==> config.mk <==
export PLATFORM = ihp-sg13g2
export DESIGN_NAME = issue_scheduler
export DESIGN_NICKNAME = d
export VERILOG_FILES = /design/src/rtl/issue_scheduler_pkg.sv /design/src/rtl/issue_scheduler_cdb_rsv_shift.sv /design/src/rtl/issue_scheduler.sv
export SDC_FILE = /design/constraint.sdc
export NUM_CORES = 1
export LEC_CHECK = 0
export BUFFER_PORTS_ARGS = -buffer_cell sg13g2_buf_4
export CAP_MARGIN = 5
export CORE_AREA = 18 18 81 84
export CTS_CLUSTER_DIAMETER = 100
export DETAILED_ROUTE_END_ITERATION = 8
export DIE_AREA = 0 0 99 102
export PLACE_DENSITY = 0.58
export SETUP_SLACK_MARGIN = 0.05
export SYNTH_ARGS = -nofsm -noshare
export SYNTH_HDL_FRONTEND = slang
export SYNTH_SLANG_ARGS = --single-unit
==> constraint.sdc <==
create_clock -name clk -period 1 [get_ports clk]
set_clock_uncertainty 0.2 [all_clocks]
set_input_delay 0.05 -clock clk [delete_from_list [all_inputs] [get_ports clk]]
set_output_delay 0.05 -clock clk [all_outputs]
set_load 0.02 [all_outputs]
==> src/rtl/issue_scheduler_pkg.sv <==
// Shared types and constants for the issue scheduler and its CDB reservation register.
// The reservation slot positions encode each unit's fixed result latency.
package issue_scheduler_pkg;

    typedef enum logic [2:0] {
        CDB_EMPTY = 3'd0,
        CDB_INT   = 3'd1,
        CDB_MEM   = 3'd2,
        CDB_MULT  = 3'd3,
        CDB_DIV   = 3'd4
    } cdb_src_t;

    localparam int CDB_DEPTH   = 7;
    localparam int SLOT_INTMEM = 0;
    localparam int SLOT_MULT   = 3;
    localparam int SLOT_DIV    = 6;
    localparam int DIV_LAT     = 7;

    // Divider countdown starts one short of its latency so the next grant lands at t+DIV_LAT.
    localparam logic [2:0] DIV_CNT_LOAD = 3'(DIV_LAT - 1);

    function automatic logic slot_free(input cdb_src_t s);
        return (s == CDB_EMPTY);
    endfunction

endpackage

==> src/rtl/issue_scheduler_cdb_rsv_shift.sv <==
// Reservation register: one entry per future CDB cycle, shifting toward the bus each clock.
// Grants claim slots after the shift; the scheduler guarantees only free slots are claimed.
module cdb_rsv_shift
    import issue_scheduler_pkg::*;
(
    input  logic     clk,
    input  logic     rst,
    input  logic     wr_intmem,
    input  cdb_src_t intmem_src,
    input  logic     wr_mult,
    input  logic     wr_div,
    output cdb_src_t cdb_o,
    output cdb_src_t next_intmem_o,
    output cdb_src_t next_mult_o
);

    cdb_src_t [CDB_DEPTH-1:0] rsv_d;
    cdb_src_t [CDB_DEPTH-1:0] rsv_q;

    // Shift one slot toward the bus, then overlay this cycle's grants.
    always_comb begin
        rsv_d = {CDB_DEPTH{CDB_EMPTY}};
        for (int i = 0; i < CDB_DEPTH - 1; i++) begin
            rsv_d[i] = rsv_q[i+1];
        end
        rsv_d[SLOT_INTMEM] = wr_intmem ? intmem_src : rsv_q[SLOT_INTMEM+1];
        rsv_d[SLOT_MULT]   = wr_mult   ? CDB_MULT   : rsv_q[SLOT_MULT+1];
        rsv_d[SLOT_DIV]    = wr_div    ? CDB_DIV    : CDB_EMPTY;
    end

    // Reservation state, cleared asynchronously so no stale broadcast survives reset.
    always_ff @(posedge clk or negedge rst) begin
        if (!rst) begin
            rsv_q <= {CDB_DEPTH{CDB_EMPTY}};
        end else begin
            rsv_q <= rsv_d;
        end
    end

    assign cdb_o         = rsv_q[0];
    assign next_intmem_o = rsv_q[SLOT_INTMEM+1];
    assign next_mult_o   = rsv_q[SLOT_MULT+1];

endmodule

==> src/rtl/issue_scheduler.sv <==
// Issue scheduler: grants int/mem/mult/div issue so that no two results collide on the CDB.
// Grants are combinational; CDB ownership, LRU and divider occupancy are registered.
module issue_scheduler
    import issue_scheduler_pkg::*;
(
    input  logic       clk,
    input  logic       rst,
    input  logic       ready_int,
    input  logic       ready_mem,
    input  logic       ready_mult,
    input  logic       ready_div,
    input  logic       flush,
    output logic       issue_int,
    output logic       issue_mem,
    output logic       issue_mult,
    output logic       issue_div,
    output logic [2:0] cdb_sel,
    output logic       div_busy
);

    cdb_src_t   cdb_s;
    cdb_src_t   next_intmem_s;
    cdb_src_t   next_mult_s;
    cdb_src_t   intmem_src_s;
    logic       grant_en_s;
    logic       elig_int_s;
    logic       elig_mem_s;
    logic       lru_d;
    logic       lru_q;
    logic [2:0] div_cnt_d;
    logic [2:0] div_cnt_q;

    // Arbitration; lru_q low means int wins a tie. Reset also masks grants while held.
    always_comb begin
        grant_en_s   = rst & ~flush;
        elig_int_s   = grant_en_s & ready_int & slot_free(next_intmem_s);
        elig_mem_s   = grant_en_s & ready_mem & slot_free(next_intmem_s);
        issue_int    = elig_int_s & (~elig_mem_s | ~lru_q);
        issue_mem    = elig_mem_s & (~elig_int_s | lru_q);
        issue_mult   = grant_en_s & ready_mult & slot_free(next_mult_s);
        issue_div    = grant_en_s & ready_div & (div_cnt_q == 3'd0);
        intmem_src_s = issue_mem ? CDB_MEM : CDB_INT;
    end

    // Next-state for LRU and divider countdown.
    always_comb begin
        lru_d     = issue_int ? 1'b1 : (issue_mem ? 1'b0 : lru_q);
        div_cnt_d = issue_div ? DIV_CNT_LOAD
                  : ((div_cnt_q != 3'd0) ? (div_cnt_q - 3'd1) : 3'd0);
    end

    // LRU and divider occupancy state.
    always_ff @(posedge clk or negedge rst) begin
        if (!rst) begin
            lru_q     <= 1'b0;
            div_cnt_q <= 3'd0;
        end else begin
            lru_q     <= lru_d;
            div_cnt_q <= div_cnt_d;
        end
    end

    cdb_rsv_shift u_rsv (
        .clk           (clk),
        .rst           (rst),
        .wr_intmem     (issue_int | issue_mem),
        .intmem_src    (intmem_src_s),
        .wr_mult       (issue_mult),
        .wr_div        (issue_div),
        .cdb_o         (cdb_s),
        .next_intmem_o (next_intmem_s),
        .next_mult_o   (next_mult_s)
    );

    assign cdb_sel  = cdb_s;
    assign div_busy = (div_cnt_q != 3'd0);

endmodule

* After elaboration in Yosys (flattened, before gate mapping)
Index checks and enable logic that the tools add are counted. W data, S select, Z words.
Storage, ports and cells: output and inout port bits 8, latch bits 0, input bits 7, logic and storage cells 41, bits in read-only memories 0, register bits after elaboration 25, bits in writable memories 0, memories 0
Cells by class: equality and inequality tests 0, multiplexer cells 8, reduce and logical (&&, ||, !) cells 5, divide/modulo/power cells 0, $mul 0, shift operators 0, magnitude comparators 0, add/subtract/negate cells 1, bitwise logic cells 18
Operators by type and width (number):
- $mux W3 | 5
- $and A1 B1 Y1 | 11
- $logic_not A3 Y1 | 3
- $not A1 Y1 | 4
- $or A1 B1 Y1 | 3
- $reduce_bool A3 Y1 | 1
- $sub A3 B1 Y3 const B | 1
- $mux W1 | 2
- $mux W2 | 1
- $reduce_bool A2 Y1 | 1

* Longest topological paths before layout
Gate-level depths: netlist of the first run.
depth in word-level cells 9, mapped depth 3, mapped depth without buffers 3

* By module
A second synthesis of the first run with hierarchy kept.
Second synthesis, totals: cell total of the unflattened synthesis 49, area total of the unflattened synthesis 1121.3 um^2
Modules (own cells, without submodules):
- cdb_rsv_shift | seq. area each 587.9 um^2, cells each 20, area an instance 680.4 um^2, instances 1
- issue_scheduler | seq. area each 196.0 um^2, cells each 29, area an instance 440.9 um^2, instances 1

* Worst setup path after synthesis of the first run
OpenSTA, ideal clock, no wires.
kind register -> register, start point reg div_cnt_q[0], end point reg div_cnt_q[2], buffers on the path 0, arrival 689 ps, slack -7 ps, library setup time 118 ps, cell stages (with the launch flop) 4, period minus slack after synthesis 1007 ps, required time 682 ps, path through dfrbpq_1 > or3_1 > nor3_2 > a21o_1
Between the ends: longest elaborated chain between the ends 3, elaborated cells on any way between the ends 6, classes of those cells add/sub: 1; mux: 2; bitwise: 1; reduce/logical: 2
Ends and longest elaborated chain:
- start: declaration | line issue_scheduler.sv:31 | logic [2:0] div_cnt_q;
- start signal: assignment | line issue_scheduler.sv:59 | div_cnt_q <= div_cnt_d;
- $reduce_bool A3 Y1
- net div_busy | line issue_scheduler.sv:18 | output logic div_busy
- $mux W3 | line issue_scheduler.sv:49 | : ((div_cnt_q != 3'd0) ? (div_cnt_q - 3'd1) : 3'd0);
- $mux W3 | line issue_scheduler.sv:48 | div_cnt_d = issue_div ? DIV_CNT_LOAD
- net div_cnt_d[2] | line issue_scheduler.sv:30 | logic [2:0] div_cnt_d;
The timed path passes the listed nets, and every way through them passes these cells. A chain may end at the register's enable or synchronous reset.

* Final worst setup path of the first run
start point reg lru_q, end point out issue_mem
Between the ends: longest elaborated chain between the ends 2
Ends and longest elaborated chain:
- start: declaration | line issue_scheduler.sv:29 | logic lru_q;
- start signal: assignment | line issue_scheduler.sv:58 | lru_q <= lru_d;
- $or A1 B1 Y1 | line issue_scheduler.sv:39 | issue_mem = elig_mem_s & (~elig_int_s | lru_q);
- $and A1 B1 Y1 | line issue_scheduler.sv:39
- end: declaration | line issue_scheduler.sv:14 | output logic issue_mem,
No other way between the ends.

==> qor.yml, run 1 <==
yosys:
  synth_comb_area_leader: "simple AND/OR/NAND/NOR gates"
  synth-simple-area-share_pct: 16.0
  synth_xor_xnor_area_share_pct: 0
  syn-mean-instance-area_sq_um: 24.9
  syn_inst: 42
  yosys.area.top_type: "dfrbpq_1"
  synth_nets: 49
  yosysTopAreaCellShare_pct: 75.0
  synth.area.top_cells: "dfrbpq_1 75%, a21o_1 4.9%, and3_1 2.4%"
  synthesis.area_sq_um: 1050
  synth_compound_area_share_pct: 7.47
  ys_types: 18
  ys_seq_elements: 16
  ys_seq_area_share_pct: 75.0
  ys_warn_count: 1
  synth_mux_area_share_pct: 0
clocking:
  clock_latency_ns: 0.18
  clk_pin_slew_ns: 0.05
  cts_max_level: 2
  numClockSinks: 16
  cts_made_buffers: 5
  cts_root_buffer: "buf_2"
  cts_tree: "done"
  cts_buffer_depth: 2
min_path:
  worstHoldPathType: "input pin to flip-flop"
  whs_endpoint: "u_rsv.rsv_d[7]"
  worstHoldStart: "ready_mult"
  min_path_cells: 3
setup_path:
  ff2ff_setup_slack_ns: 0.07
  reg2reg_to: "u_rsv.cdb_o[1]"
  reg2reg_from: "lru_q"
  end_kind: "primary output"
  required_ns: 0.75
  cp_max_fo: 2
  cp_data_arrival_time_ns: 0.79
  start_kind: "flip-flop"
  r2r_cells: 5
  worstSetupPathType: "flip-flop to primary output"
global_routing:
  use_metal4_pct: 0
  globalRoute.busiestLayer: "Metal2"
  antenna_found_initial: 0
  groute.usage.overall_pct: 2.65
  grt_max_degree: 7
  grt_use_metal2_pct: 5.64
  grt_pass1_wl_um: 2680
  grt_overflow: 0
  grt_pass1_vias: 433
  grt.metal3_usage_pct: 4.98
layout:
  areaGrowthSynthToFinish_pct: 41.8
  drive_gt1_share_pct: 37.7
  seqCellArea_sq_um: 791
  filler_cell_count: 262
  fin_nets: 86
  multiInputGateArea_sq_um: 254
  diodes: 0
die:
  std_cell_rows: 17
  chipHeight_um: 102
  initial_core_util_pct: 26.1
  die-area_sq_um: 10100
  dieWidth_um: 99
  tap_cells: 0
  io_pins: 15
  core_region_area_sq_um: 4010
route:
  wire_per_inst_um: 22.9
  via_count: 420
  drc: 0
  via_per_inst: 5.45
  dr_wl_metal3_um: 897
  wl_metal2_um: 827
  ant_nets: 0
  drt_iter0_drc: 9
  drtPass1Iterations: 2
  wl_metal4_um: 36
  routed_wl_um: 1760
sta:
  relSlewSlack_pct: 93.2
  rsz0062_at_grt: "yes"
  setup_viol: 3
  slew_violations: 0
  drv_fanout: 0
  hold_violations: 7
  layout_setup_ws_ns: -0.0369
  fmax_ghz: 0.964
  whs_ns: -0.172
  fin_crit_ns: 1.04
  fin_crit_sh_pct: 104
  worstMarginPinSlew_ns: 0.171
power:
  vdd_drop_max_uv: 9560
  p_per_area_nw_per_um2: 1100
  power_leakage_nw: 166
run:
  maxCapViolCount: 0
outcome:
  violations: "hold timing, setup timing"
  status: "finished with violations"
placed_design:
  place_hpwl_um: 1280
  gp_congestion: 0.471
  numPortBuffers: 14
  dpl_worst_slack_ns: 0.0988
cell usage after synthesis:
cell type  count
a21o_1         4
a21oi_1        2
and2_1         1
and3_1         2
dfrbpq_1      16
inv_1          3
nand2_1        1
nand2b_1       1
nand2b_2       1
nand3_1        1
nor2_1         2
nor2b_1        2
nor3_1         1
nor3_2         1
nor4_1         1
o21ai_1        1
or2_2          1
or3_1          1
cells in the final DEF, fill, tap and decap left out, drive strengths merged:
cell         netlist  layout
and3               2       2
nand2              1       1
buf                0      31
a21o               4       4
nor2               2       2
dlygate4sd3        0       4
nor4               1       1
nand2b             2       2
or2                1       1
and2               1       1
nand3              1       1
nor2b              2       2
nor3               2       2
o21ai              1       1
inv                3       3
or3                1       1
a21oi              2       2
dfrbpq            16      16
area by class of cell:
class,instances,area share [%]
Sequential cell,16,53.4
Timing Repair Buffer,30,25.3
Multi-Input combinational cell,23,17.1
Clock buffer,5,3.06
Inverter,3,1.10
worst max-delay path: stages, from the launching register on:
cell and delay (ns):
dfrbpq_2 0.19, nand2b_1 0.08, and2_1 0.11, and3_1 0.15, buf_8 0.09
sequential cells by signal, indices dropped and copies added, names as in the netlist:
register / flops
div_cnt_q: 3
lru_q: 1
u_rsv.next_mult_o: 1
u_rsv.next_intmem_o: 2
u_rsv.cdb_o: 3
u_rsv.rsv_d: 6
stage by stage:
step	power [mW]	instances	area [sq um]	TNS (ns)	utilization [%]
after floorplan	1.20	42	1050	-0.00687	-
after global placement	1.31	59	1270	0	31.7
after detailed placement	1.32	59	1270	0	31.7
after CTS	1.58	71	1420	-0.0819	35.4
after global routing	1.69	77	1480	-0.241	37.0
final	1.63	77	1480	-0.0715	37.0
kinds of logic (layout without fill, tap and decap cells):
group,after synthesis,in the layout
AOI/OAI and AO/OA,7,7
buffers and inverters,3,38
DFF,16,16
and+or+nand+nor,16,16
worst max-delay path by stage:
| stage | start | to | slack, ns | cells after the start |
|---|---|---|---|---|
| floorplan | div_cnt_q[0] | div_cnt_q[2] | -0.007 | 3 |
| global placement | div_cnt_q[0] | div_cnt_q[2] | 0.11 | 3 |
| detailed placement | div_cnt_q[0] | div_cnt_q[2] | 0.1 | 3 |
| CTS | lru_q | issue_mem | -0.04 | 4 |
| global route | lru_q | issue_mem | -0.10 | 4 |
| finish | lru_q | issue_mem | -0.04 | 4 |
layer usage:
metal | part of all wire, % | vias up
Metal1 | - | 224
Metal4 | 2.0 | 0
Metal3 | 51 | 11
Metal5 | 0 | -
Metal2 | 47 | 185
what timing repair did:
item | in CTS | in global routing
hold buffers | 3 | 1
pin swaps | 3 | 4
setup buffers | 4 | 5
setup endpoints to repair | 3 | 5
gates resized for setup | 5 | 4
endpoints found under the hold margin | 10 | 8
power breakdown:
| group | switching, mW | internal [mW] |
|---|---|---|
| Sequential | 0.0316 | 1.03 |
| Combinational | 0.145 | 0.198 |
| Clock | 0.126 | 0.0985 |
| Total | 0.303 | 1.32 |
Note: power is estimated with default switching activity, not from simulation.
==> inputs of run 2 (changes only) <==
- PLACE_DENSITY: 0.58 -> 0.6
- clock period: 1 -> 0.9 ns (I/O delays scaled with it)
==> qor.yml, run 2 (same netlist as run 1, synthesis figures left out) <==
power:
  p_seq_share_pct: 65.0  # about the same
  vdd_drop_max_uv: 3850  # -60%
  p_total_mw: 1.82  # +12%
  p_per_area_nw_per_um2: 1230  # +12%
  p_comb_share_pct: 21.2  # about the same
  power_leakage_nw: 169  # +1.8%
  switchingPower_mw: 0.337  # +11%
  clkPwrFrac_pct: 13.8  # about the same
  swShare_pct: 18.5  # -0.11 points
  internal-power_mw: 1.48  # +12%
clocking:
  cts_buffer_depth: 2  # unchanged
  clk_pin_slew_ns: 0.04  # about the same
  cts_made_buffers: 5  # unchanged
  cts_tree: "done"
  cts_max_level: 2  # unchanged
  numClockSinks: 16  # unchanged
  hold_buffers: 2  # -1
  cts_root_buffer: "buf_2"
  clock_latency_ns: 0.18  # about the same
sta:
  layout_setup_ws_ns: -0.120  # -0.0833 ns
  relSlewSlack_pct: 92.6  # -0.61 points
  slew_violations: 0  # unchanged
  fmax_ghz: 0.980
  rsz0062_at_grt: "yes"
  whs_ns: -0.168  # +0.00308 ns
  hold_violations: 11  # +4
  fin_crit_ns: 1.02
  worstMarginPinSlew_ns: 0.187  # +0.0152 ns
  fin_crit_sh_pct: 113
  setup_viol: 6  # +3
  drv_fanout: 0  # unchanged
die:
  chipHeight_um: 102  # unchanged
  io_pins: 15  # unchanged
  core_region_area_sq_um: 4010  # unchanged
  std_cell_rows: 17  # unchanged
  dieWidth_um: 99  # unchanged
  initial_core_util_pct: 26.1  # unchanged
  tap_cells: 0  # unchanged
  die-area_sq_um: 10100  # unchanged
setup_path:
  cp_cell_sequence: "buf_4, dlygate4sd3_1, inv_1, nor3_2, buf_4"
  worstSetupPathType: "input pin to primary output"
  worst_path_max_delay_cell: "dlygate4sd3_1"
  crit_family: "buffers and inverters"
  start_kind: "input pin"
  crit_top_cell: "buf_4"
  required_ns: 0.65  # -0.10 ns
  cp_data_arrival_time_ns: 0.78  # about the same
  worst-path-buf-inv: 4  # +3
  end_kind: "primary output"
  cp_max_fo: 2  # unchanged
  cpPeakStageDelay_ns: 0.37  # +0.18 ns
layout:
  diodes: 0  # unchanged
  final_cell_mix: "14 x buf_1, 11 x buf_4, 10 x dfrbpq_1"
  largest_register_ffs: 6  # unchanged
  fin_nets: 86  # unchanged
  final_common_cell: "buf_1"
  areaGrowthSynthToFinish_pct: 41.1
  drive_gt1_share_pct: 39.0  # +1.3 points
global_routing:
  grt_pass1_wl_um: 2880  # +7.5%
  use_metal4_pct: 0  # unchanged
  grt_max_degree: 8  # +1
  groute.usage.overall_pct: 2.78  # +0.14 points
  grt.metal3_usage_pct: 5.02  # +0.037 points
  antenna_found_initial: 0  # unchanged
  globalRoute.busiestLayer: "Metal2"
  grt_overflow: 0  # unchanged
  grt_pass1_vias: 439  # +1.4%
  grt_use_metal2_pct: 6.21  # +0.56 points
route:
  drt_iter0_drc: 13  # +4
  ant_nets: 0  # unchanged
  via_count: 413  # -1.7%
  drtPass1Iterations: 4  # +2
  drc: 0  # unchanged
  via_per_inst: 5.36  # -1.7%
  routed_wl_um: 1730  # -1.8%
  wire_per_inst_um: 22.5  # -1.8%
min_path:
  worstHoldPathType: "input pin to flip-flop"
placed_design:
  numPortBuffers: 14  # unchanged
  dpl_worst_slack_ns: 0.0214  # -0.0773 ns
  gp_congestion: 0.467  # -0.74%
  place_hpwl_um: 1270  # -0.39%
run:
  maxCapViolCount: 0  # unchanged
outcome:
  status: "finished with violations"
  violations: "hold timing, setup timing"
[run 2: cell types whose count changed in the layout (fill, tap and decap cells not counted), sizes merged]
cell,change
buf,+2
dlygate4sd3,-2
[run 2: layer usage]
metal	up-vias	routed length, um
Metal5	-	0
Metal3	4	872
Metal4	0	15
Metal2	183	842
Metal1	226	-
[run 2: area by class of cell]
class	instances	area [sq um]
fill	250	2530
sequential	16	795
timing repair buffer	30	365
multi-input combinational	23	254
clock buffer	5	45.4
inverter	3	16.3
[run 2: stage by stage]
step / TNS, ns / util, % / std cells / cell area (sq um)
floorplan: -0.154 / - / 42 / 1050
global placement: 0 / 31.9 / 60 / 1280
detailed placement: 0 / 31.9 / 60 / 1280
CTS: -0.449 / 36.7 / 77 / 1470
global route: -0.834 / 36.8 / 77 / 1480
finish: -0.404 / 36.8 / 77 / 1480
[run 2: final timing paths]
kind	start	end	slack (ns)	depth (start not counted)
min in group asynchronous	rst	lru_q	-0.15	1
worst min register to register	u_rsv.rsv_d[7]	u_rsv.rsv_d[4]	0	0
worst max register to register	div_cnt_q[2]	div_cnt_q[2]	-0.04	4
worst min-delay path	ready_mult	u_rsv.rsv_d[7]	-0.17	3
worst max-delay path	ready_div	issue_div	-0.12	5
max in group asynchronous	rst	u_rsv.rsv_d[14]	0.12	3
[run 2: what timing repair did]
action	CTS	global route
setup endpoints to repair	7	11
gates resized for setup	9	2
pin swaps	6	2
setup buffers	11	0
endpoints found under the hold margin	14	9
[run 2: power by group through the flow]
stage	clock network (mW)	registers, mW	logic (mW)
finish	0.252	1.18	0.385
CTS	0.260	1.17	0.390
global placement	0	1.18	0.292
global route	0.286	1.20	0.420
floorplan	0	1.18	0.152
detailed placement	0	1.18	0.292
[run 2: worst reg2reg max path: cells and delay by family (launching register included)]
kind            cells  stage delay (ns)
simple gates        2             0.27
compound gates      1             0.07
flops               1             0.19
buf+inv             1             0.10
==> inputs of run 3 (changes only) <==
- CTS_CLUSTER_SIZE: unset -> 7
- PLACE_DENSITY: 0.6 -> 0.58
- clock period: 0.9 -> 1.15 ns (I/O delays scaled with it)
==> qor.yml, run 3 (same netlist as run 1, synthesis figures left out) <==
outcome:
  status: "finished with violations"
  violations: "hold timing"
clocking:
  cts_tree: "done"
  cts_buffer_depth: 2  # unchanged
  numClockSinks: 16  # unchanged
  clock_latency_ns: 0.18  # about the same
  hold_buffers: 7  # +5
  cts_max_level: 2  # unchanged
  clk_pin_slew_ns: 0.04  # about the same
  cts_root_buffer: "buf_2"
  cts_made_buffers: 5  # unchanged
sta:
  drv_fanout: 0  # unchanged
  relSlewSlack_pct: 91.1  # -1.4 points
  slew_violations: 0  # unchanged
  setup_viol: 0  # -6
  fin_crit_sh_pct: 92.4
  hold_violations: 8  # -3
  layout_setup_ws_ns: 0.0879  # +0.208 ns
  rsz0062_at_grt: "yes"
  fmax_ghz: 0.942
  fin_crit_ns: 1.06
  whs_ns: -0.136  # +0.0323 ns
  tns_ns: 0  # +0.404 ns
  worstMarginPinSlew_ns: 0.223  # +0.0361 ns
power:
  p_seq_share_pct: 66.8  # +1.8 points
  internal-power_mw: 1.13  # -24%
  power_leakage_nw: 168  # -0.13%
  clkPwrFrac_pct: 14.3  # +0.5 points
  swShare_pct: 18.3  # -0.24 points
  p_per_area_nw_per_um2: 940  # -24%
  p_comb_share_pct: 18.9  # -2.3 points
  vdd_drop_max_uv: 6690  # +74%
  p_total_mw: 1.38  # -24%
  switchingPower_mw: 0.252  # -25%
layout:
  seqCellArea_sq_um: 787  # -0.91%
  diodes: 0  # unchanged
  multiInputGateArea_sq_um: 250  # -1.4%
  finish.utilization_pct: 36.6  # -0.18 points
  filler_cell_count: 255  # +2.0%
  instances_no_fill: 74  # -3.9%
  fin_nets: 83  # -3.5%
  largest_register_ffs: 6  # unchanged
  final_cell_mix: "14 x dfrbpq_1, 13 x buf_4, 6 x dlygate4sd3_1, 6 x buf_1, 5 x buf_2"
  areaGrowthSynthToFinish_pct: 40.5
  drive_gt1_share_pct: 33.8  # -5.2 points
  final_common_cell: "dfrbpq_1"
setup_path:
  end_kind: "primary output"
  crit_top_cell: "buf_4"
  worst-path-stages: 5  # unchanged
  cp_data_arrival_time_ns: 0.80  # +0.02 ns
  cp_max_fo: 2  # unchanged
  start_kind: "input pin"
  r2r_cells: 3  # -1
  crit_family: "buffers and inverters"
  cp_cell_sequence: "dlygate4sd3_1, buf_4, inv_1, nor3_1, buf_4"
  required_ns: 0.89  # +0.24 ns
  cpPeakStageDelay_ns: 0.35  # -0.02 ns
  worst-path-buf-inv: 4  # unchanged
  worst_path_max_delay_cell: "dlygate4sd3_1"
  worstSetupPathType: "input pin to primary output"
  ff2ff_setup_slack_ns: 0.09  # +0.13 ns
run:
  maxCapViolCount: 0  # unchanged
global_routing:
  antenna_found_initial: 0  # unchanged
  grt_max_degree: 9  # +1
  grt_pass1_wl_um: 2790  # -3.3%
  groute.usage.overall_pct: 2.75  # -0.031 points
  grt_pass1_vias: 461  # +5.0%
  grt_overflow: 0  # unchanged
placed_design:
  dpl_worst_slack_ns: 0.234  # +0.212 ns
  dp.cells: 58  # -3.3%
  place_hpwl_um: 1260  # -0.98%
  gp_congestion: 0.489  # +4.8%
  numPortBuffers: 14  # unchanged
die:
  dieWidth_um: 99  # unchanged
  io_pins: 15  # unchanged
  chipHeight_um: 102  # unchanged
  core_region_area_sq_um: 4010  # unchanged
  std_cell_rows: 17  # unchanged
  tap_cells: 0  # unchanged
  initial_core_util_pct: 26.1  # unchanged
  die-area_sq_um: 10100  # unchanged
route:
  ant_nets: 0  # unchanged
  drt_iter0_drc: 18  # +5
  via_count: 391  # -5.3%
  wire_per_inst_um: 23.8  # +5.9%
  via_per_inst: 5.28  # -1.5%
  routed_wl_um: 1760  # +1.8%
  drtPass1Iterations: 3  # -1
  drc: 0  # unchanged
min_path:
  worstHoldPathType: "input pin to async pin"
-- run 3: power by group through the flow --
| stage | sequential (mW) | clock, mW | combinational (mW) |
|---|---|---|---|
| final | 0.922 | 0.198 | 0.261 |
| after global routing | 0.929 | 0.231 | 0.286 |
| after CTS | 0.915 | 0.205 | 0.244 |
| after detailed placement | 0.925 | 0 | 0.219 |
| after global placement | 0.923 | 0 | 0.218 |
| after floorplan | 0.923 | 0 | 0.119 |
-- run 3: worst paths after layout --
path	from	end
max in group asynchronous	rst	u_rsv.next_intmem_o[1]
min in group clk	rst	u_rsv.rsv_d[7]
min	rst	lru_q
max	ready_mult	issue_mult
min reg2reg	u_rsv.rsv_d[4]	u_rsv.next_intmem_o[1]
max reg2reg	lru_q	u_rsv.cdb_o[0]
-- run 3: final cells by class --
class | instances | area share [%]
sequential | 16 | 53.6
clock buffer | 5 | 3.09
inverter | 3 | 1.11
timing repair buffer | 27 | 25.1
multi-input combinational | 23 | 17.1
-- run 3: repair_timing --
action / 4_1_cts / 5_1_grt
resized for setup: 0 / 5
hold endpoints to repair: 10 / 5
setup buffers: 1 / 3
pin swaps: 2 / 3
endpoints found under the setup margin: 1 / 4
gates cloned: 0 / 0
-- run 3: routing by layer --
layer	share of wire (%)	routed length (um)	vias up	global-route usage [%]
Metal3	49	871	0	5.20
Metal4	0	0	0	0
Metal1	-	-	218	-
Metal2	51	890	173	5.83
Metal5	0	0	-	0
-- run 3: stage by stage --
| stage | hold WS (ns) | area (sq um) |
|---|---|---|
| 2_1_floorplan | -0.0455 | 1050 |
| 3_3_place_gp | -0.0155 | 1260 |
| 3_5_place_dp | -0.0158 | 1260 |
| 4_1_cts | -0.144 | 1430 |
| 5_1_grt | -0.165 | 1470 |
| 6_report | -0.136 | 1470 |
